**src/rtl/lsu_pkg.sv**
```systemverilog
// Shared types and constants for the LSU operand fetch path.
package lsu_pkg;

    localparam int BYTE_W    = 8;
    localparam int LANES_DEF = 16;

    typedef enum logic [1:0] {
        IDLE  = 2'd0,
        ISSUE = 2'd1,
        DRAIN = 2'd2
    } state_t;

    // Width of a lane index / byte offset field for a given lane count.
    // The column-length field is one bit wider so it can hold LANES itself.
    function automatic int lane_idx_w(input int lanes);
        return $clog2(lanes);
    endfunction

endpackage

```
**src/rtl/lsu_byte_align.sv**
```systemverilog
// Rotates one RAM entry so the first window byte lands in lane 0, optionally
// walking the entry backwards, and zeroes/masks lanes beyond the column length.
module lsu_byte_align
    import lsu_pkg::*;
#(
    parameter int LANES = LANES_DEF
) (
    input  logic [LANES*BYTE_W-1:0]      raw,
    input  logic [lane_idx_w(LANES)-1:0] off,
    input  logic [lane_idx_w(LANES):0]   col_len,
    input  logic                         col_dir,
    output logic [LANES*BYTE_W-1:0]      aligned,
    output logic [LANES-1:0]             mask
);

    localparam int IDX_W = lane_idx_w(LANES);

    logic [IDX_W-1:0] src;

    // Per-lane byte select; the IDX_W-bit sum wraps inside the entry.
    always_comb begin
        aligned = '0;
        mask    = '0;
        src     = '0;
        for (int j = 0; j < LANES; j++) begin
            src = col_dir ? (off + IDX_W'(j)) : (off - IDX_W'(j));
            if ((IDX_W + 1)'(j) < col_len) begin
                mask[j]                      = 1'b1;
                aligned[j*BYTE_W +: BYTE_W]  = raw[int'(src)*BYTE_W +: BYTE_W];
            end
        end
    end

endmodule

```
**src/rtl/lsu_operand_fetch.sv**
```systemverilog
// Operand fetch for one LSU operand RAM: walks a 2-D byte window row by row,
// aligns each entry, and streams masked vectors to the MXU through a skid FIFO.
module lsu_operand_fetch
    import lsu_pkg::*;
#(
    parameter int LANES      = LANES_DEF,
    parameter int ADDR_W     = 8,
    parameter int ROW_W      = 5,
    parameter int FIFO_DEPTH = 2
) (
    input  logic                         clk,
    input  logic                         rst,
    input  logic                         cmd_vld,
    output logic                         cmd_rdy,
    input  logic [ADDR_W-1:0]            cmd_addr,
    input  logic [lane_idx_w(LANES)-1:0] cmd_byte_off,
    input  logic [lane_idx_w(LANES):0]   cmd_col_len,
    input  logic                         cmd_col_dir,
    input  logic [ROW_W-1:0]             cmd_row_cnt,
    input  logic                         cmd_row_dir,
    input  logic                         abort,
    output logic                         mem_cen,
    output logic [ADDR_W-1:0]            mem_addr,
    input  logic [LANES*BYTE_W-1:0]      mem_dout,
    output logic                         out_vld,
    input  logic                         out_rdy,
    output logic [LANES*BYTE_W-1:0]      out_data,
    output logic [LANES-1:0]             out_mask,
    output logic                         out_last,
    output logic                         busy
);

    localparam int IDX_W  = lane_idx_w(LANES);
    localparam int DATA_W = LANES * BYTE_W;
    localparam int PTR_W  = (FIFO_DEPTH > 1) ? $clog2(FIFO_DEPTH) : 1;
    localparam int CNT_W  = $clog2(FIFO_DEPTH + 1);

    state_t            state;
    logic [ADDR_W-1:0] row_addr;
    logic [IDX_W-1:0]  off_q;
    logic [IDX_W:0]    len_q;
    logic              col_dir_q;
    logic              row_dir_q;
    logic [ROW_W-1:0]  row_cnt_q;
    logic [ROW_W-1:0]  k;
    logic              inflight;
    logic              inflight_last;

    logic [DATA_W-1:0] fifo_data [FIFO_DEPTH];
    logic [LANES-1:0]  fifo_mask [FIFO_DEPTH];
    logic              fifo_last [FIFO_DEPTH];
    logic [PTR_W-1:0]  wr_ptr;
    logic [PTR_W-1:0]  rd_ptr;
    logic [CNT_W-1:0]  count;

    logic              accept;
    logic              noop;
    logic              pop;
    logic              push;
    logic              room;
    logic              issue;
    logic              last_row;
    logic [CNT_W:0]    occ_next;
    logic [DATA_W-1:0] push_data;
    logic [LANES-1:0]  push_mask;

    function automatic logic [PTR_W-1:0] ptr_next(input logic [PTR_W-1:0] p);
        return (p == PTR_W'(FIFO_DEPTH - 1)) ? '0 : p + PTR_W'(1);
    endfunction

    assign cmd_rdy  = (state == IDLE) && !rst && !abort;
    assign accept   = cmd_vld && cmd_rdy;
    assign noop     = (cmd_col_len == '0) || (cmd_row_cnt == '0);
    assign out_vld  = (count != '0);
    assign pop      = out_vld && out_rdy;
    assign push     = inflight;
    assign busy     = (state != IDLE);
    assign last_row = (k == row_cnt_q - ROW_W'(1));

    // A head leaving this cycle frees its slot before the new read lands,
    // which is what sustains one row per cycle with a two-entry FIFO.
    assign occ_next = {1'b0, count} + (CNT_W + 1)'(inflight) - (CNT_W + 1)'(pop);
    assign room     = occ_next < (CNT_W + 1)'(FIFO_DEPTH);

    // The RAM returns data one cycle after the request, so the read strobe is
    // decoded straight from the current state rather than registered.
    assign issue    = (state == ISSUE) && !abort && room;
    assign mem_cen  = issue;
    assign mem_addr = issue ? row_addr : '0;

    assign out_data = out_vld ? fifo_data[rd_ptr] : '0;
    assign out_mask = out_vld ? fifo_mask[rd_ptr] : '0;
    assign out_last = out_vld && fifo_last[rd_ptr];

    lsu_byte_align #(
        .LANES(LANES)
    ) u_align (
        .raw     (mem_dout),
        .off     (off_q),
        .col_len (len_q),
        .col_dir (col_dir_q),
        .aligned (push_data),
        .mask    (push_mask)
    );

    // Command FSM: latches the command, walks the rows, tracks the read in flight.
    always_ff @(posedge clk or posedge rst) begin
        if (rst) begin
            state         <= IDLE;
            row_addr      <= '0;
            off_q         <= '0;
            len_q         <= '0;
            col_dir_q     <= 1'b0;
            row_dir_q     <= 1'b0;
            row_cnt_q     <= '0;
            k             <= '0;
            inflight      <= 1'b0;
            inflight_last <= 1'b0;
        end else if (abort) begin
            state         <= IDLE;
            inflight      <= 1'b0;
            inflight_last <= 1'b0;
        end else begin
            inflight <= issue;
            if (issue) begin
                inflight_last <= last_row;
            end
            case (state)
                IDLE: begin
                    if (accept) begin
                        row_addr  <= cmd_addr;
                        off_q     <= cmd_byte_off;
                        len_q     <= cmd_col_len;
                        col_dir_q <= cmd_col_dir;
                        row_dir_q <= cmd_row_dir;
                        row_cnt_q <= cmd_row_cnt;
                        k         <= '0;
                        if (!noop) begin
                            state <= ISSUE;
                        end
                    end
                end
                ISSUE: begin
                    if (issue) begin
                        k        <= k + ROW_W'(1);
                        row_addr <= row_dir_q ? (row_addr + ADDR_W'(1))
                                              : (row_addr - ADDR_W'(1));
                        if (last_row) begin
                            state <= DRAIN;
                        end
                    end
                end
                DRAIN: begin
                    if ((count == '0) && !inflight) begin
                        state <= IDLE;
                    end
                end
                default: state <= IDLE;
            endcase
        end
    end

    // FIFO pointers and occupancy; abort discards everything buffered.
    always_ff @(posedge clk or posedge rst) begin
        if (rst) begin
            wr_ptr <= '0;
            rd_ptr <= '0;
            count  <= '0;
        end else if (abort) begin
            wr_ptr <= '0;
            rd_ptr <= '0;
            count  <= '0;
        end else begin
            if (push) begin
                wr_ptr <= ptr_next(wr_ptr);
            end
            if (pop) begin
                rd_ptr <= ptr_next(rd_ptr);
            end
            count <= count + CNT_W'(push) - CNT_W'(pop);
        end
    end

    // FIFO storage; contents are only observed through the occupancy-gated outputs.
    always_ff @(posedge clk) begin
        if (push && !abort) begin
            fifo_data[wr_ptr] <= push_data;
            fifo_mask[wr_ptr] <= push_mask;
            fifo_last[wr_ptr] <= inflight_last;
        end
    end

endmodule

```
**config.mk**
```make
export PLATFORM = ihp-sg13g2
export DESIGN_NAME = lsu_operand_fetch
export DESIGN_NICKNAME = d
export VERILOG_FILES = /design/src/rtl/lsu_pkg.sv /design/src/rtl/lsu_byte_align.sv /design/src/rtl/lsu_operand_fetch.sv
export SDC_FILE = /design/constraint.sdc
export NUM_CORES = 1
export LEC_CHECK = 0
export ABC_AREA = 0
export ABC_CLOCK_PERIOD_IN_PS = 3300
export BUFFER_PORTS_ARGS = -buffer_cell sg13g2_buf_2
export CORE_MARGIN = 35
export CORE_UTILIZATION = 40
export CTS_CLUSTER_SIZE = 6
export DETAILED_ROUTE_END_ITERATION = 8
export PLACE_DENSITY = 0.63
export SLEW_MARGIN = 30
export SYNTH_ARGS = -nofsm -noshare
export SYNTH_HDL_FRONTEND = slang
export SYNTH_SLANG_ARGS = --single-unit
```
**constraint.sdc**
```tcl
create_clock -name clk -period 3.3 [get_ports clk]
set_input_delay 0.66 -clock clk [delete_from_list [all_inputs] [get_ports clk]]
set_output_delay 0.66 -clock clk [all_outputs]
set_load 0.05 [all_outputs]
```
**ihp-sg13g2_excerpts/config.mk**
```make
# From ihp-sg13g2/config.mk (excerpt)
# A value set with ?= is a default, which the design's own settings replace.
export DONT_USE_CELLS += \
sg13g2_lgcp_1 \
sg13g2_sighold \
sg13g2_slgcp_1 \
sg13g2_dfrbp_2
export IO_PLACER_V ?= Metal2
export IO_PLACER_H ?= Metal3
export MIN_ROUTING_LAYER    ?= Metal2
export MAX_ROUTING_LAYER    ?= Metal5
```
**ihp-sg13g2_excerpts/tech.lef**
```lef
# From ihp-sg13g2/lef/sg13g2_tech.lef (excerpt)
LAYER Metal1
  TYPE ROUTING ;
  DIRECTION HORIZONTAL ;
  PITCH 0.42 ;
  WIDTH 0.16 ;
END Metal1
LAYER Metal2
  TYPE ROUTING ;
  DIRECTION VERTICAL ;
  PITCH 0.48 ;
  WIDTH 0.20 ;
END Metal2
LAYER Metal3
  TYPE ROUTING ;
  DIRECTION HORIZONTAL ;
  PITCH 0.42 ;
  WIDTH 0.20 ;
END Metal3
LAYER Metal4
  TYPE ROUTING ;
  DIRECTION VERTICAL ;
  PITCH 0.48 ;
  WIDTH 0.20 ;
END Metal4
LAYER Metal5
  TYPE ROUTING ;
  DIRECTION HORIZONTAL ;
  PITCH 0.42 ;
  WIDTH 0.20 ;
END Metal5
# From ihp-sg13g2/lef/sg13g2_stdcell.lef (excerpt)
SITE CoreSite
  CLASS CORE ;
  SIZE 0.48 BY 3.78 ;
END CoreSite
```
**ihp-sg13g2_excerpts/setRC.tcl**
```tcl
# From ihp-sg13g2/setRC.tcl (excerpt)
# kohm/um and pF/um, for estimates until the routed wires are extracted.
set_layer_rc -layer Metal2 -resistance 2.53519E-03 -capacitance 1.69121E-04
set_layer_rc -layer Metal3 -resistance 1.54329E-03 -capacitance 1.82832E-04
set_layer_rc -layer Metal4 -resistance 6.31424E-04 -capacitance 1.66454E-04
set_layer_rc -layer Metal5 -resistance 6.84051E-04 -capacitance 8.57431E-05
set_wire_rc -signal -resistance 2.07259E-03 -capacitance 1.73072E-04
set_wire_rc -clock -resistance 2.48603E-03 -capacitance 1.44812E-04
```
**ihp-sg13g2_excerpts/cells.lib**
```liberty
/* Parts of the Liberty data used for synthesis and timing (excerpt, values as in the source). It
   holds, for a selection of cell families, the type with the most total area after synthesis of the
   first run. It also covers part of the worst setup path after layout of the first run. Some of
   that path's arcs have their delay table, with only the index points near the path's slews and
   loads. Of an arc's conditions, only those that set its delay on the path are kept. Other cells,
   attributes and tables are omitted. */
/* ihp-sg13g2/lib/sg13g2_stdcell_typ_1p20V_25C.lib */
library (sg13g2_stdcell_typ_1p20V_25C) {
  delay_model : table_lookup;
  capacitive_load_unit (1,pf);
  leakage_power_unit : "1pW";
  time_unit : "1ns";
  voltage_unit : "1V";
  input_threshold_pct_fall : 50;
  input_threshold_pct_rise : 50;
  nom_temperature : 25;
  nom_voltage : 1.2;
  output_threshold_pct_fall : 50;
  output_threshold_pct_rise : 50;
  slew_lower_threshold_pct_fall : 20;
  slew_lower_threshold_pct_rise : 20;
  slew_upper_threshold_pct_fall : 80;
  slew_upper_threshold_pct_rise : 80;
  operating_conditions (sg13g2_stdcell_typ_1p20V_25C) {
    process : 1;
    temperature : 25;
    voltage : 1.2;
  }
  lu_table_template (TIMING_DELAY_7x7ds1) {
    variable_1 : input_net_transition;
    variable_2 : total_output_net_capacitance;
  }
  cell (sg13g2_a22oi_1) {
    area : 10.8486;
    pin (Y) {
      direction : "output";
      function : "!((A1*A2)+(B1*B2))";
      max_capacitance : 0.3;
      timing () {
        related_pin : "A1";
        timing_sense : negative_unate;
        timing_type : combinational;
        when : "(A2 * B1)";
        cell_rise (TIMING_DELAY_7x7ds1) {
          index_1 ("0.0186, 0.0966, 0.174, 0.3294");
          index_2 ("0.001, 0.0234, 0.039");
          values ( \
            "0.0540753, 0.18555, 0.275741", \
            "0.082028, 0.218856, 0.30942", \
            "0.0986505, 0.246579, 0.337953", \
            "0.11957, 0.295256, 0.392474" \
          );
        }
      }
    }
    pin (A1) {
      direction : "input";
      capacitance : 0.00310361;
    }
    pin (A2) {
      direction : "input";
      capacitance : 0.00309569;
    }
    pin (B1) {
      direction : "input";
      capacitance : 0.00303787;
    }
    pin (B2) {
      direction : "input";
      capacitance : 0.00301539;
    }
  }
  cell (sg13g2_buf_2) {
    area : 9.072;
    pin (X) {
      direction : "output";
      function : "A";
      max_capacitance : 0.6;
      timing () {
        related_pin : "A";
        timing_sense : positive_unate;
        timing_type : combinational;
        cell_rise (TIMING_DELAY_7x7ds1) {
          index_1 ("0.6408, 1.263");
          index_2 ("0.001, 0.0468, 0.078, 0.1296");
          values ( \
            "0.200937, 0.287749, 0.330368, 0.401223", \
            "0.26609, 0.368462, 0.411913, 0.48229" \
          );
        }
      }
    }
    pin (A) {
      direction : "input";
      capacitance : 0.00261926;
    }
  }
  cell (sg13g2_dfrbpq_1) {
    area : 48.9888;
    cell_leakage_power : 510.516;
    pin (Q) {
      direction : "output";
      function : "IQ";
      max_capacitance : 0.3;
      timing () {
        related_pin : "CLK";
        timing_sense : non_unate;
        timing_type : rising_edge;
        cell_rise (TIMING_DELAY_7x7ds1) {
          index_1 ("0.0186, 0.0966");
          index_2 ("0.0234, 0.039");
          values ( \
            "0.221556, 0.264872", \
            "0.259702, 0.303134" \
          );
        }
      }
    }
    pin (CLK) {
      direction : "input";
      capacitance : 0.00276968;
    }
    pin (D) {
      direction : "input";
      capacitance : 0.00141962;
    }
    pin (RESET_B) {
      direction : "input";
      capacitance : 0.00508666;
    }
    ff (IQ,IQN) {
      clear : "RESET_B'";
      clocked_on : "CLK";
      next_state : "D";
    }
  }
  cell (sg13g2_mux4_1) {
    area : 38.1024;
    cell_leakage_power : 464.975;
    pin (X) {
      direction : "output";
      function : "(A0*(!S0*!S1))+(A1*(S0*!S1))+(A2*(!S0*S1))+(A3*(S0*S1))";
      max_capacitance : 0.3;
    }
    pin (A0) {
      direction : "input";
      capacitance : 0.0027824;
    }
    pin (A1) {
      direction : "input";
      capacitance : 0.00275974;
    }
    pin (A2) {
      direction : "input";
      capacitance : 0.00278105;
    }
    pin (A3) {
      direction : "input";
      capacitance : 0.00284281;
    }
    pin (S0) {
      direction : "input";
      capacitance : 0.00824878;
    }
    pin (S1) {
      direction : "input";
      capacitance : 0.00501805;
    }
  }
  cell (sg13g2_nand2_1) {
    area : 7.2576;
    cell_leakage_power : 81.2456;
    pin (Y) {
      direction : "output";
      function : "!(A*B)";
      max_capacitance : 0.3;
    }
    pin (A) {
      direction : "input";
      capacitance : 0.00288593;
    }
    pin (B) {
      direction : "input";
      capacitance : 0.00297812;
    }
  }
  cell (sg13g2_nand2_2) {
    area : 10.8864;
    pin (Y) {
      direction : "output";
      function : "!(A*B)";
      max_capacitance : 0.6;
      timing () {
        related_pin : "B";
        timing_sense : negative_unate;
        timing_type : combinational;
        cell_fall (TIMING_DELAY_7x7ds1) {
          index_1 ("0.0966, 0.174, 0.3294");
          index_2 ("0.001, 0.0468");
          values ( \
            "0.0573555, 0.170153", \
            "0.0707263, 0.201703", \
            "0.0874377, 0.253501" \
          );
        }
      }
    }
    pin (A) {
      direction : "input";
      capacitance : 0.00559162;
    }
    pin (B) {
      direction : "input";
      capacitance : 0.00571313;
    }
  }
  cell (sg13g2_o21ai_1) {
    area : 9.072;
    cell_leakage_power : 126.64;
    pin (Y) {
      direction : "output";
      function : "!((A1+A2)*B1)";
      max_capacitance : 0.3;
      timing () {
        related_pin : "B1";
        timing_sense : negative_unate;
        timing_type : combinational;
        when : "(!A1 * A2)";
        cell_fall (TIMING_DELAY_7x7ds1) {
          index_1 ("0.0186, 0.0966, 0.174, 0.3294");
          index_2 ("0.001, 0.0234");
          values ( \
            "0.0305325, 0.125421", \
            "0.0513187, 0.164905", \
            "0.0623565, 0.198658", \
            "0.0764785, 0.250706" \
          );
        }
      }
    }
    pin (A1) {
      direction : "input";
      capacitance : 0.00337155;
    }
    pin (A2) {
      direction : "input";
      capacitance : 0.0033406;
    }
    pin (B1) {
      direction : "input";
      capacitance : 0.00320963;
    }
  }
  cell (sg13g2_xnor2_1) {
    area : 14.5152;
    pin (Y) {
      direction : "output";
      function : "!(A^B)";
      max_capacitance : 0.3;
      timing () {
        related_pin : "B";
        timing_sense : non_unate;
        timing_type : combinational;
        cell_rise (TIMING_DELAY_7x7ds1) {
          index_1 ("0.0186, 0.0966");
          index_2 ("0.039, 0.0648, 0.108");
          values ( \
            "0.270233, 0.418857, 0.667403", \
            "0.306536, 0.455278, 0.70431" \
          );
        }
      }
    }
    pin (A) {
      direction : "input";
      capacitance : 0.00562179;
    }
    pin (B) {
      direction : "input";
      capacitance : 0.00508831;
    }
  }
}
```
; ---- Word level (Yosys, flattened, before mapping)
; Memories as Yosys holds them, arrays and structs flattened.
; Index checks and enable logic that the tools add are counted.
; Widths: inputs -> output; s select.
[totals]
ff_bits = 37
mem_bits_rw = 290
input_bits = 157
out_inout_bits = 157
wordCells = 202
n_memories = 3
[mem_list]
columns = name, words, width, rd, rd_clocked_by_memory_dff, write_ports, line_no
row1 = fifo_data, 2, 128, 1, 0, 1, lsu_operand_fetch.sv:49  ; logic [DATA_W-1:0] fifo_data [FIFO_DEPTH];
row2 = fifo_mask, 2, 16, 1, 0, 1, lsu_operand_fetch.sv:50  ; logic [LANES-1:0] fifo_mask [FIFO_DEPTH];
row3 = fifo_last, 2, 1, 1, 0, 1, lsu_operand_fetch.sv:51  ; logic fifo_last [FIFO_DEPTH];
[classes]
n_addsub = 40
magnitude_cmp = 17
n_eq_ne = 10
n_shift = 16
muxes = 76
bitwise_logic = 1
reduce_logical = 26
[op_table]
columns = cell, count
row1 = $shiftx 128x8->8, 16
row2 = $mux 8, 20
row3 = $mux 128, 1
row4 = $mux 4, 15
row5 = $lt 4x5->1 const A, 8
row6 = $add 4x4->4 const B, 8
row7 = $sub 4x4->4 const B, 8
row8 = $mux 1, 27
row9 = $lt 3x5->1 const A, 4
row10 = $add 4x3->4 const B, 4
row11 = $mux 16, 1
row12 = $pmux 8 s2, 1
row13 = $sub 4x3->4 const B, 4
row14 = $ne 3x3->1 const B, 5
row15 = $mux 2, 7
row16 = $reduce_bool 2->1, 6
row17 = $logic_not 5->1, 2
row18 = $lt 1x5->1 const A, 2
row19 = $lt 2x5->1 const A, 2
row20 = $mux 5, 2
row21 = $pmux 5 s2, 1
row22 = $logic_and 1x1->1, 9
row23 = $add 4x2->4 const B, 2
row24 = $add 8x1->8 const B, 1
row25 = 24 further kinds, 30

; ---- Logic depth before layout (Yosys ltp)
; Gate-level depths: netlist of the first run.
[depth]
word_depth = 8
depth_mapped = 11
depth_no_buf = 7

; ---- By module
; From an unflattened synthesis of the first run, not the netlist that was laid out.
[hier_totals]
cells_unflattened = 2141
area_unflattened_um2 = 40035.1
[by_module_without_submodules]
columns = module, instances, cells_per_inst, area_per_inst_um2, seq_area_each_um2
row1 = lsu_operand_fetch, 1, 1312, 27609.6, 16019.3
row2 = lsu_byte_align, 1, 829, 12425.5, 0.0

; ---- Worst setup path before layout of the first run
; Ideal clock, no wire load.
[synth_timing]
path_kind = in2out
start = input port out_rdy
end = output port mem_addr[0]
arrival_ps = 1629
required_ps = 2640
setup_slack_ps = 1011
stages = 8
n_path_buf = 3
cell_sequence = inv_1 -> o21ai_1 -> nand4_1 -> buf_2 -> inv_2 -> buf_4 -> buf_2 -> and2_1
[synth_between]
elab_chain_cells = 5
[synth_lines]
columns = item, line_no
row1 = start: declaration, lsu_operand_fetch.sv:26  ; input logic out_rdy,
row2 = $logic_and 1x1->1, lsu_operand_fetch.sv:75  ; assign pop = out_vld && out_rdy;
row3 = $sub 3x1->3, lsu_operand_fetch.sv:82  ; assign occ_next = {1'b0, count} + (CNT_W + 1)'(inflight) - (CNT_W + 1)'(pop);
row4 = $lt 3x2->1, lsu_operand_fetch.sv:83  ; assign room = occ_next < (CNT_W + 1)'(FIFO_DEPTH);
row5 = $logic_and 1x1->1, lsu_operand_fetch.sv:87  ; assign issue = (state == ISSUE) && !abort && room;
row6 = net mem_cen, lsu_operand_fetch.sv:22  ; output logic mem_cen,
row7 = $mux 8, lsu_operand_fetch.sv:89  ; assign mem_addr = issue ? row_addr : '0;
row8 = end: declaration, lsu_operand_fetch.sv:23  ; output logic [ADDR_W-1:0] mem_addr,
; The timed path passes the listed nets, and every way through them passes these cells.

; ---- Final worst setup path of the first run
[layout_timing]
start = register off_q[1]
end = memory fifo_data[1][59] (netlist name)
[layout_between]
elab_chain_cells = 4
elab_cells_between_ends = 5
cone_classes = add/sub (2) / shift (1) / mux (2)
[layout_lines]
columns = item, line_no
row1 = start: declaration, lsu_operand_fetch.sv:40  ; logic [IDX_W-1:0] off_q;
row2 = start signal: assignment, lsu_operand_fetch.sv:132  ; off_q <= cmd_byte_off;
row3 = $sub 4x3->4 / $add 4x3->4 (equally long branches), lsu_byte_align.sv:26  ; src = col_dir ? (off + IDX_W'(j)) : (off - IDX_W'(j));
row4 = $mux 4 *, lsu_byte_align.sv:26
row5 = $shiftx 128x8->8 *, lsu_byte_align.sv:29  ; aligned[j*BYTE_W +: BYTE_W] = raw[int'(src)*BYTE_W +: BYTE_W];
row6 = $mux 8 *, lsu_byte_align.sv:27  ; if ((IDX_W + 1)'(j) < col_len) begin
row7 = end: declaration, lsu_operand_fetch.sv:49
; Mark *: on every way between the ends. The rest lies on a longest branch, timed or not.

; ---- Cells and area after synthesis of the first run, for the excerpt's cell types
[synth_cell_usage]
columns = cell_type, count, area_um2
row1 = dfrbpq_1, 327, 16019.3
row2 = mux4_1, 205, 7811.0
row3 = nand2_1, 366, 2656.3
row4 = o21ai_1, 253, 2295.2
row5 = a22oi_1, 92, 998.1
row6 = buf_2, 68, 616.9
row7 = xnor2_1, 19, 275.8
row8 = nand2_2, 13, 141.5
row9 = types not in the excerpt (26), 1217, 12758.9
row10 = all cells, 2560, 43573.0

; ---- Cell delays on the worst setup path of the routed design of the first run
; Loads are pin plus wire capacitance. Wire resistance can move a delay away from a plain table lookup.
[layout_launch]
path_kind = reg2reg
launch_clock_arrival_ns = 0.2960
[layout_path_arcs]
columns = cell_type, pins, edge_in_out, input_wire_delay_ns, in_slew_ns, fanout, load_cap_pF, cell_delay_ns, t_out_ns
row1 = dfrbpq_1, CLK to Q, rise to rise, 0.0000, 0.0231, 6, 0.0252, 0.2285, 0.5245
row2 = buf_1, A to X, rise to rise, 0.0002, 0.1080, 8, 0.0516, 0.2305, 0.7552
row3 = nand2_2, B to Y, rise to fall, 0.0008, 0.2150, 4, 0.0180, 0.1271, 0.8831
row4 = mux2_1, A0 to X, fall to fall, 0.0000, 0.0848, 1, 0.0055, 0.1392, 1.0223
row5 = xnor2_1, B to Y, fall to rise, 0.0000, 0.0422, 8, 0.0858, 0.5493, 1.5717
row6 = buf_2, A to X, rise to rise, 0.0004, 0.7175, 7, 0.0584, 0.3130, 1.8851
row7 = buf_1, A to X, rise to rise, 0.0009, 0.1334, 8, 0.0597, 0.2600, 2.1461
row8 = mux4_1, S1 to X, rise to fall, 0.0015, 0.2475, 4, 0.0375, 0.2903, 2.4378
row9 = a22oi_1, A1 to Y, fall to rise, 0.0016, 0.1402, 1, 0.0140, 0.1745, 2.6139
row10 = o21ai_1, B1 to Y, rise to fall, 0.0004, 0.1611, 1, 0.0056, 0.0880, 2.7023
[layout_capture]
arrival_ns = 2.7024
required_ns = 3.4650
setup_slack_ns = 0.7627

==> impl_metrics.json, run 1 <==
{
  "drive_gt1_share_pct": 13.03,
  "final_nets": 3350,
  "tns_ns": 0,
  "drt-initial-drc-count": 1330,
  "hold_class": "register to register",
  "synth_compound_area_share_pct": 14.60,
  "cts_setup_buffers": 0,
  "synth.avg_cell_area_um2": 17.02,
  "yosysTopAreaCellShare_pct": 36.76,
  "yosysWarnings": 1,
  "endpoint_kind": "register",
  "ant_nets": 0,
  "required_ns": 3.47,
  "cts.repair.resized": 0,
  "tap_cells": 0,
  "die_y_um": 400.1,
  "power.density_nw_per_um2": 362.9,
  "n_antenna_cell": 0,
  "regToRegStartpoint": "off_q[1]",
  "avgRoutedWirePerCell_um": 39.57,
  "slowest_delay_ns": 0.55,
  "crit_type": "register to register",
  "r2r_end": "fifo_data[1][59]",
  "num_rows": 86,
  "clock_skew_ns": 0.01413,
  "grt_max_degree": 9,
  "synth_top_area_cell": "dfrbpq_1",
  "clk_pin_slew_ns": 0.02,
  "synth-simple-area-share_pct": 13.94,
  "max-slew-margin-rel_pct": 71.39,
  "vias": 20960,
  "worst-slew-pin-transition_ns": 0.7175,
  "firstDrtPassIters": 5,
  "cts_buffer_depth": 3,
  "clk_latency_ns": 0.30,
  "netlist_instances": 2560,
  "timing_hold_violations_final": 0,
  "fillers": 6338,
  "cap_violations": 0,
  "core_area_um2": 107200,
  "grt_usage_pct": 9.888,
  "grt.overflow.total": 0,
  "drt_wl_total_mm": 126.4,
  "die-area_um2": 160000,
  "crit_arrival_ns": 2.70,
  "die_w_um": 400.1,
  "io_buffers": 313,
  "power.leakage_nw": 3829,
  "yosysSeqAreaShare_pct": 36.76,
  "multi_input_area_um2": 23510,
  "numCtsBuffers": 64,
  "fmax_mhz": 394.1,
  "hpwl_mm": 107.4,
  "clock-sinks": 327,
  "rrSetupSlack_ns": 0.76,
  "synth.most_common_cell": "nand2_1",
  "initial_core_util_pct": 40.65,
  "crit_end": "fifo_data[1][59]",
  "antenna_found_initial": 4,
  "ys_ff_latch": 327,
  "cts_root_buffer": "buf_16",
  "rsz0062_at_grt": "false",
  "yosys.area_share.xor_xnor_pct": 0.9661,
  "gp_congestion": 0.6366,
  "status": "completed",
  "fin_crit_ns": 2.537,
  "synthDistinctLibCells": 34,
  "htreeDepth": 3,
  "vias_per_cell": 6.563,
  "place_area_um2": 47360,
  "syn_to_final_growth_pct": 15.50,
  "worst_path_max_delay_cell": "xnor2_1",
  "crit_path_max_fanout": 8,
  "synth_mux_area_share_pct": 24.44,
  "drv_fanout": 0,
  "cts.hold.buffers_added": 0,
  "crit_chain": "buf_1 -> nand2_2 -> mux2_1 -> xnor2_1 -> buf_2 -> buf_1 -> mux4_1 -> a22oi_1 -> o21ai_1",
  "r2r_cells": 9,
  "synth_top_cells_by_area": "dfrbpq_1 37%, mux4_1 18%, mux2_1 6.3%, nand2_1 6.1%, o21ai_1 5.3%",
  "synthTopCellsByCount": "366 x nand2_1, 327 x dfrbpq_1, 253 x o21ai_1",
  "cts_tree": "built",
  "critPathMostFrequentCell": "buf_1",
  "synth_comb_area_leader": "multiplexers",
  "regArea_um2": 16020,
  "post-route-period-util_pct": 76.89,
  "final_area_um2": 50330,
  "synth_area_um2": 43580,
  "report.final.slew_viol_count": 0,
  "ios": 314,
  "grt_pass1_vias": 21300,
  "grt_pass1_wl_mm": 176.8,
  "synth_ff_type": "dfrbpq_1",
  "peakVddDrop_mv": 7.935,
  "crit_start": "off_q[1]",
  "critPathLaunchType": "register",
  "drc_errors": 0,
  "setup_viol": 0
}
==> state kept, by name (all words and copies together) (netlist names), 4 cells and up <==
signal,count
fifo_mask,32
row_addr,8
fifo_data,256
off_q,4
len_q,5
row_cnt_q,5
k,5
==> worst max-delay path: cells and delay by family, from the launching register on <==
kind	cells	cell delay (ns)
AOI/OAI and AO/OA	2	0.26
and+or+nand+nor	1	0.13
muxes	2	0.43
buffers and inverters	3	0.80
DFF	1	0.23
xor gates and xnor gates	1	0.55
==> per-stage QoR <==
step / hold WS [ns] / power (W) / utilization [%] / setup WS [ns] / std cells
final: 0.2782 / 0.01826 / 46.95 / 0.7627 / 3193
after global routing: 0.2926 / 0.01898 / 46.95 / 0.5839 / 3193
after CTS: 0.2820 / 0.01824 / 46.95 / 0.6977 / 3193
after detailed placement: 0.2756 / 0.01403 / 44.18 / 0.7465 / 3127
after global placement: 0.2717 / 0.01386 / 44.18 / 0.7973 / 3127
after floorplan: 0.2625 / 0.01251 / - / 1.011 / 2849
==> final cells by class <==
| class | count | area share (%) |
|---|---|---|
| Multi-Input combinational cell | 1780 | 46.70 |
| Sequential cell | 327 | 31.83 |
| Timing Repair Buffer | 614 | 10.12 |
| Clock buffer | 66 | 5.905 |
| Tie cell | 290 | 4.182 |
| Inverter | 116 | 1.258 |
==> metal layers <==
layer	global-route usage, %	vias to the layer above	routed length (um)
Metal5	0.2159	-	960
Metal2	21.75	9817	58900
Metal1	-	10390	-
Metal4	0.9258	52	6310
Metal3	17.11	699	60190
==> worst min-delay path by stage <==
stage / from / to / slack, ns / cells after the start
floorplan: fifo_data[1][114] / fifo_data[1][114] / 0.26 / 2
global placement: fifo_data[1][52] / fifo_data[1][52] / 0.27 / 2
detailed placement: fifo_data[0][38] / fifo_data[0][38] / 0.28 / 2
CTS: fifo_data[1][118] / fifo_data[1][118] / 0.28 / 2
global route: fifo_data[0][90] / fifo_data[0][90] / 0.29 / 2
finish: fifo_data[0][45] / fifo_data[0][45] / 0.28 / 2
==> power by group <==
| part | total, W | switching (W) | internal, W |
|---|---|---|---|
| combinational | 0.00703 | 0.00363 | 0.00340 |
| sequential | 0.00702 | 0.000372 | 0.00665 |
| clock | 0.00421 | 0.00133 | 0.00288 |
| total | 0.0183 | 0.00533 | 0.0129 |
==> cells in the final DEF (no fill, tap or decap), types with 41 or more instances in the layout <==
cell type,instances
tiehi,290
nor2_1,41
inv_1,115
mux2_1,152
a21oi_1,221
a22oi_1,92
buf_2,327
mux4_1,205
a21o_1,79
nand2b_1,171
o21ai_1,253
dfrbpq_1,327
buf_1,282
nand2_1,366
nor2b_1,71
buf_16,65
==> cell families (layout without fill, tap and decap cells) <==
group	after synthesis	count (layout)
buffers and inverters	452	796
other	1	290
xor gates and xnor gates	29	29
and+or+nand+nor	741	741
AOI/OAI and AO/OA	649	649
DFF	327	327
muxes	361	361
Power figures use the tool's default switching activity.
==> run 2, diff against run 1 <==
Settings changed: ABC_AREA 0 to 1, ABC_CLOCK_PERIOD_IN_PS 3300 to 2500.
Clock period 3.3 ns to 2.5 ns, I/O delays scaled along.
==> impl_metrics.json, run 2 <==
{
  "status": "completed",
  "vias": 23350,
  "power.density_nw_per_um2": 544.6,
  "setup_viol": 0,
  "ant_nets": 0,
  "top_regs": "fifo_data: 256 flops, fifo_mask: 32 flops, row_addr: 8 flops",
  "crit_chain": "nor2_1 -> inv_2 -> buf_2 -> buf_1 -> buf_1 -> o21ai_1 -> a21oi_1 -> buf_2",
  "layout_common_cells": "827 x nand2_1, 403 x a21oi_1, 359 x o21ai_1, 359 x buf_1, 337 x buf_2",
  "tns_ns": 0,
  "htreeDepth": 3,
  "crit_type": "register to output port",
  "core_area_um2": 101800,
  "fillers": 6367,
  "ys_ff_latch": 327,
  "cts_buffer_depth": 3,
  "drt-initial-drc-count": 1403,
  "n_antenna_cell": 0,
  "clock-sinks": 327,
  "synth_top_cells_by_area": "dfrbpq_1 39%, nand2_1 15%, a21oi_1 8.9%, o21ai_1 7.9%, nand3_1 6.9%",
  "slowest_delay_ns": 0.20,
  "drt_wl_total_mm": 120.8,
  "cts_root_buffer": "buf_16",
  "drc_errors": 0,
  "synth_mux_area_share_pct": 2.072,
  "gp_congestion": 0.5699,
  "peakVddDrop_mv": 29.28,
  "fmax_mhz": 462.7,
  "clkPwrFrac_pct": 20.9,
  "synthTopCellsByCount": "827 x nand2_1, 403 x a21oi_1, 359 x o21ai_1",
  "rsz0062_at_grt": "false",
  "p_seq_share_pct": 38.0,
  "cell_internal_pwr_w": 0.01638,
  "die_w_um": 390.8,
  "drive_gt1_share_pct": 11.61,
  "clk_latency_ns": 0.31,
  "tap_cells": 0,
  "clk_pin_slew_ns": 0.02,
  "synth_area_um2": 41170,
  "antenna_found_initial": 0,
  "synth_ff_type": "dfrbpq_1",
  "cts.hold.buffers_added": 0,
  "hold_class": "register to register",
  "cp_num_buf_inv": 5,
  "ios": 314,
  "switching_share_pct": 38.25,
  "yosysWarnings": 1,
  "crit_path_max_fanout": 8,
  "final_common_cell": "nand2_1",
  "num_rows": 84,
  "finalPower_w": 0.02654,
  "cts_tree": "built",
  "fin_crit_ns": 2.161,
  "crit_arrival_ns": 1.66,
  "combPwrFrac_pct": 41.1,
  "report.final.slew_viol_count": 0,
  "grt.overflow.total": 0,
  "post-route-period-util_pct": 86.46,
  "hpwl_mm": 103.9,
  "firstDrtPassIters": 4,
  "crit_family": "buffers and inverters",
  "largest_reg_flops": 256,
  "regMostFlops": "fifo_data",
  "drv_fanout": 0,
  "avgRoutedWirePerCell_um": 29.97,
  "critPathLaunchType": "register",
  "io_buffers": 313,
  "required_ns": 2.00,
  "netlist_instances": 3233,
  "cap_violations": 0,
  "timing_hold_violations_final": 0,
  "numCtsBuffers": 64,
  "vias_per_cell": 5.794,
  "grt_pass1_wl_mm": 172.4,
  "synth_comb_area_leader": "simple AND/OR/NAND/NOR gates",
  "die-area_um2": 152700,
  "synthDistinctLibCells": 30,
  "grt_usage_pct": 10.01,
  "p_switching_w": 0.01015,
  "syn_to_final_growth_pct": 18.39,
  "synth.avg_cell_area_um2": 12.73,
  "yosysTopAreaCellShare_pct": 38.92,
  "final_nets": 4187,
  "synth_top_area_cell": "dfrbpq_1",
  "worst_path_max_delay_cell": "buf_1",
  "die_y_um": 390.8,
  "yosysSeqAreaShare_pct": 38.92,
  "synth-simple-area-share_pct": 28.97,
  "clock_skew_ns": 0.02414,
  "yosys.area_share.xor_xnor_pct": 1.199,
  "synth_compound_area_share_pct": 16.98,
  "initial_core_util_pct": 40.43,
  "worst-slew-pin-transition_ns": 0.5394,
  "max-slew-margin-rel_pct": 78.49,
  "grt_pass1_vias": 22950,
  "grt_max_degree": 9,
  "synth.most_common_cell": "nand2_1",
  "power.leakage_nw": 3518,
  "endpoint_kind": "output port"
}
run 2: cell count changes in the layout (fill, tap and decap cells not counted), sizes merged, moves of 28 or more:
cell	before	now
mux2	156	47
o21ai	253	359
nor2	41	264
nor2b	71	8
inv	116	269
and2	31	3
a21o	79	0
a22oi	92	7
a21oi	221	403
mux4	205	0
nand2b	171	47
nand2	379	866
buf	680	772
nand3	4	313
run 2: metal layers:
layer | share of wire, % | global-route usage [%] | routed length (um) | up-vias
Metal4 | 4.9 | 0.4931 | 5860 | 6
Metal1 | - | - | - | 12030
Metal2 | 48 | 22.77 | 57470 | 10660
Metal3 | 48 | 17.29 | 57440 | 650
Metal5 | 0.0091 | 0 | 11 | -
run 2: metrics by stage:
stage,instance area [um^2],hold slack [ns],util (%),setup WS (ns),instances
2_1_floorplan,43260,0.2679,-,0.5203,3522
3_3_place_gp,45760,0.2799,44.95,0.4974,3964
3_5_place_dp,45760,0.2817,44.95,0.4244,3964
4_1_cts,48730,0.2891,47.87,0.1445,4030
5_1_grt,48730,0.2623,47.87,0.1347,4030
6_report,48730,0.2889,47.87,0.3386,4030
run 2: final timing paths:
| path | from | to | slack, ns | cells after the start |
|---|---|---|---|---|
| worst min-delay path | fifo_last[1] | fifo_last[1] | 0.29 | 2 |
| min in group asynchronous | rst | row_addr[4] | 0.56 | 2 |
| worst max-delay path | count[1] | out_data[22] | 0.34 | 8 |
| worst min register to register | fifo_last[1] | fifo_last[1] | 0.29 | 2 |
| worst max register to register | col_dir_q | fifo_data[0][21] | 0.39 | 10 |
| max in group asynchronous | rst | off_q[3] | 1.35 | 4 |
run 2: area by class of cell:
| type | count | area, um^2 | area share [%] |
|---|---|---|---|
| Multi-Input combinational cell | 2372 | 20260 | 41.57 |
| Sequential cell | 327 | 16020 | 32.87 |
| Timing Repair Buffer | 706 | 5862 | 12.03 |
| Clock buffer | 66 | 2972 | 6.098 |
| Tie cell | 290 | 2105 | 4.319 |
| Inverter | 269 | 1515 | 3.109 |
run 2: worst min-delay path, stage by stage (launching register included):
cell	delay (ns)
dfrbpq_1	0.17
nand2_1	0.04
o21ai_1	0.04
run 2: logic make-up after synthesis:
| logic type | after synthesis |
|---|---|
| compound gates | 769 |
| xor+xnor | 34 |
| buf+inv | 533 |
| flops | 327 |
| mux | 47 |
| other cells | 1 |
| simple gates | 1522 |
run 2: timing repair:
item | 4_1_cts | 5_1_grt
resized for setup | 0 | 1
setup endpoints to repair | 0 | 1
setup buffers | 0 | 0
run 2: power by group through the flow:
stage          registers [W]  clock network (W)  logic, W
3_5_place_dp          0.0101                  0    0.0107
3_3_place_gp          0.0101                  0    0.0106
2_1_floorplan        0.00989                  0   0.00806
6_report              0.0101            0.00555    0.0109
5_1_grt               0.0102            0.00579    0.0121
4_1_cts               0.0101            0.00558    0.0108
==> run 3, diff against run 2 <==
Settings changed: CORE_ASPECT_RATIO from default to 1.2, TNS_END_PERCENT from default to 5.
==> impl_metrics.json, run 3 (synthesis gave the netlist of run 2 again) <==
{
  "tap_cells": 0,
  "top_regs": "fifo_data: 256 flops, fifo_mask: 32 flops, row_addr: 8 flops",
  "cts_root_buffer": "buf_16",
  "endpoint_kind": "output port",
  "core_area_um2": 101800,
  "hold_class": "register to register",
  "critPathLaunchType": "register",
  "final_common_cell": "nand2_1",
  "power.leakage_nw": 3519,
  "slowest_delay_ns": 0.28,
  "cap_violations": 0,
  "power.density_nw_per_um2": 543.2,
  "timing_hold_violations_final": 0,
  "cts_buffer_depth": 3,
  "crit_arrival_ns": 1.71,
  "cts_tree": "built",
  "clk_pin_slew_ns": 0.02,
  "post-place-cells": 3966,
  "clk_latency_ns": 0.30,
  "syn_to_final_growth_pct": 18.47,
  "firstDrtPassIters": 5,
  "antenna_found_initial": 0,
  "fin_crit_ns": 2.206,
  "cts_setup_buffers": 0,
  "report.final.slew_viol_count": 0,
  "numCtsBuffers": 64,
  "max-slew-margin-rel_pct": 80.53,
  "clock-sinks": 327,
  "rsz0062_at_grt": "false",
  "final_nets": 4189,
  "n_antenna_cell": 0,
  "crit_path_max_fanout": 8,
  "drt_wl_total_mm": 120.3,
  "grt_pass1_wl_mm": 171.1,
  "worst-slew-pin-transition_ns": 0.4882,
  "die_y_um": 421.4,
  "clock_skew_ns": 0.02087,
  "finalNonFillerCells": 4032,
  "fmax_mhz": 453.2,
  "hpwl_mm": 103.1,
  "ant_nets": 0,
  "post-route-period-util_pct": 88.25,
  "worst_path_max_delay_cell": "inv_1",
  "cts.repair.resized": 0,
  "grt.overflow.total": 0,
  "required_ns": 2.00,
  "drc_errors": 0,
  "num_rows": 92,
  "htreeDepth": 3,
  "cts.hold.buffers_added": 0,
  "grt_usage_pct": 10.00,
  "place_area_um2": 45800,
  "whs_path_depth": 2,
  "grt_max_degree": 9,
  "layout_common_cells": "827 x nand2_1, 403 x a21oi_1, 360 x buf_1",
  "critPathMostFrequentCell": "buf_1",
  "wl_metal2_mm": 60.20,
  "setup_viol": 0,
  "final_core_util_pct": 47.89,
  "status": "completed",
  "wl_metal3_mm": 52.40,
  "die_w_um": 362.9,
  "drt-initial-drc-count": 1520,
  "worstHoldStart": "fifo_data[1][26]",
  "r2r_end": "fifo_data[1][23]",
  "crit_type": "register to output port",
  "regMostFlops": "fifo_data",
  "peakVddDrop_mv": 70.65,
  "avgRoutedWirePerCell_um": 29.84,
  "tns_ns": 0,
  "io_buffers": 313,
  "regToRegStartpoint": "col_dir_q",
  "drive_gt1_share_pct": 11.61,
  "die-area_um2": 152900,
  "final_area_um2": 48770,
  "rrSetupSlack_ns": 0.35,
  "grt_pass1_vias": 22220,
  "routed-wl-metal4_mm": 7.582,
  "hold_path_end": "fifo_data[1][26]",
  "ios": 314,
  "initial_core_util_pct": 40.43,
  "drv_fanout": 0,
  "gp_congestion": 0.5737,
  "vias_per_cell": 5.856,
  "crit_chain": "nor2_1 -> inv_1 -> buf_1 -> buf_1 -> o21ai_1 -> a21oi_1 -> buf_2",
  "largest_reg_flops": 256,
  "vias": 23610,
  "r2r_cells": 9
}
[run 3: worst max path at each step]
stage               startpoint               end  slack [ns]  cells after the start
finish                count[1]      out_data[11]        0.29                      7
global route          count[1]      out_data[11]       0.001                      7
CTS                   count[1]     out_data[103]        0.13                      8
detailed placement   col_dir_q  fifo_data[1][88]        0.44                     11
global placement     col_dir_q  fifo_data[0][89]        0.42                     12
floorplan              out_rdy       mem_addr[4]        0.52                      9
[run 3: where the power goes]
part | internal, W | switching, W
clock network | 0.00380 | 0.00180
registers | 0.00944 | 0.000646
logic | 0.00318 | 0.00763
total | 0.0164 | 0.0101
[run 3: cell type report]
class | instances | area (um^2)
inverters | 269 | 1513
tie cells | 290 | 2105
repair buffers | 708 | 5897
multi-input cells | 2372 | 20260
flip-flops and latches | 327 | 16020
fillers | 6382 | 53060
clock buffers | 66 | 2972
[run 3: metrics by stage]
stage	setup WS [ns]	hold slack, ns	total power [W]
2_1_floorplan	0.5203	0.2679	0.01795
3_3_place_gp	0.4182	0.2775	0.02067
3_5_place_dp	0.4358	0.2822	0.02077
4_1_cts	0.1317	0.2894	0.02639
5_1_grt	0.001269	0.2968	0.02797
6_report	0.2937	0.2884	0.02649
[run 3: layer usage]
layer / track usage (%) / share of wire, %
Metal5: 0 / 0.097
Metal4: 0.3543 / 6.3
Metal3: 15.64 / 44
Metal2: 24.92 / 50
[run 3: critical path, delay by kind of cell (launching register included)]
family	cells	cell delay, ns
compound gates	2	0.19
buf+inv	4	0.95
flops	1	0.20
simple gates	1	0.07
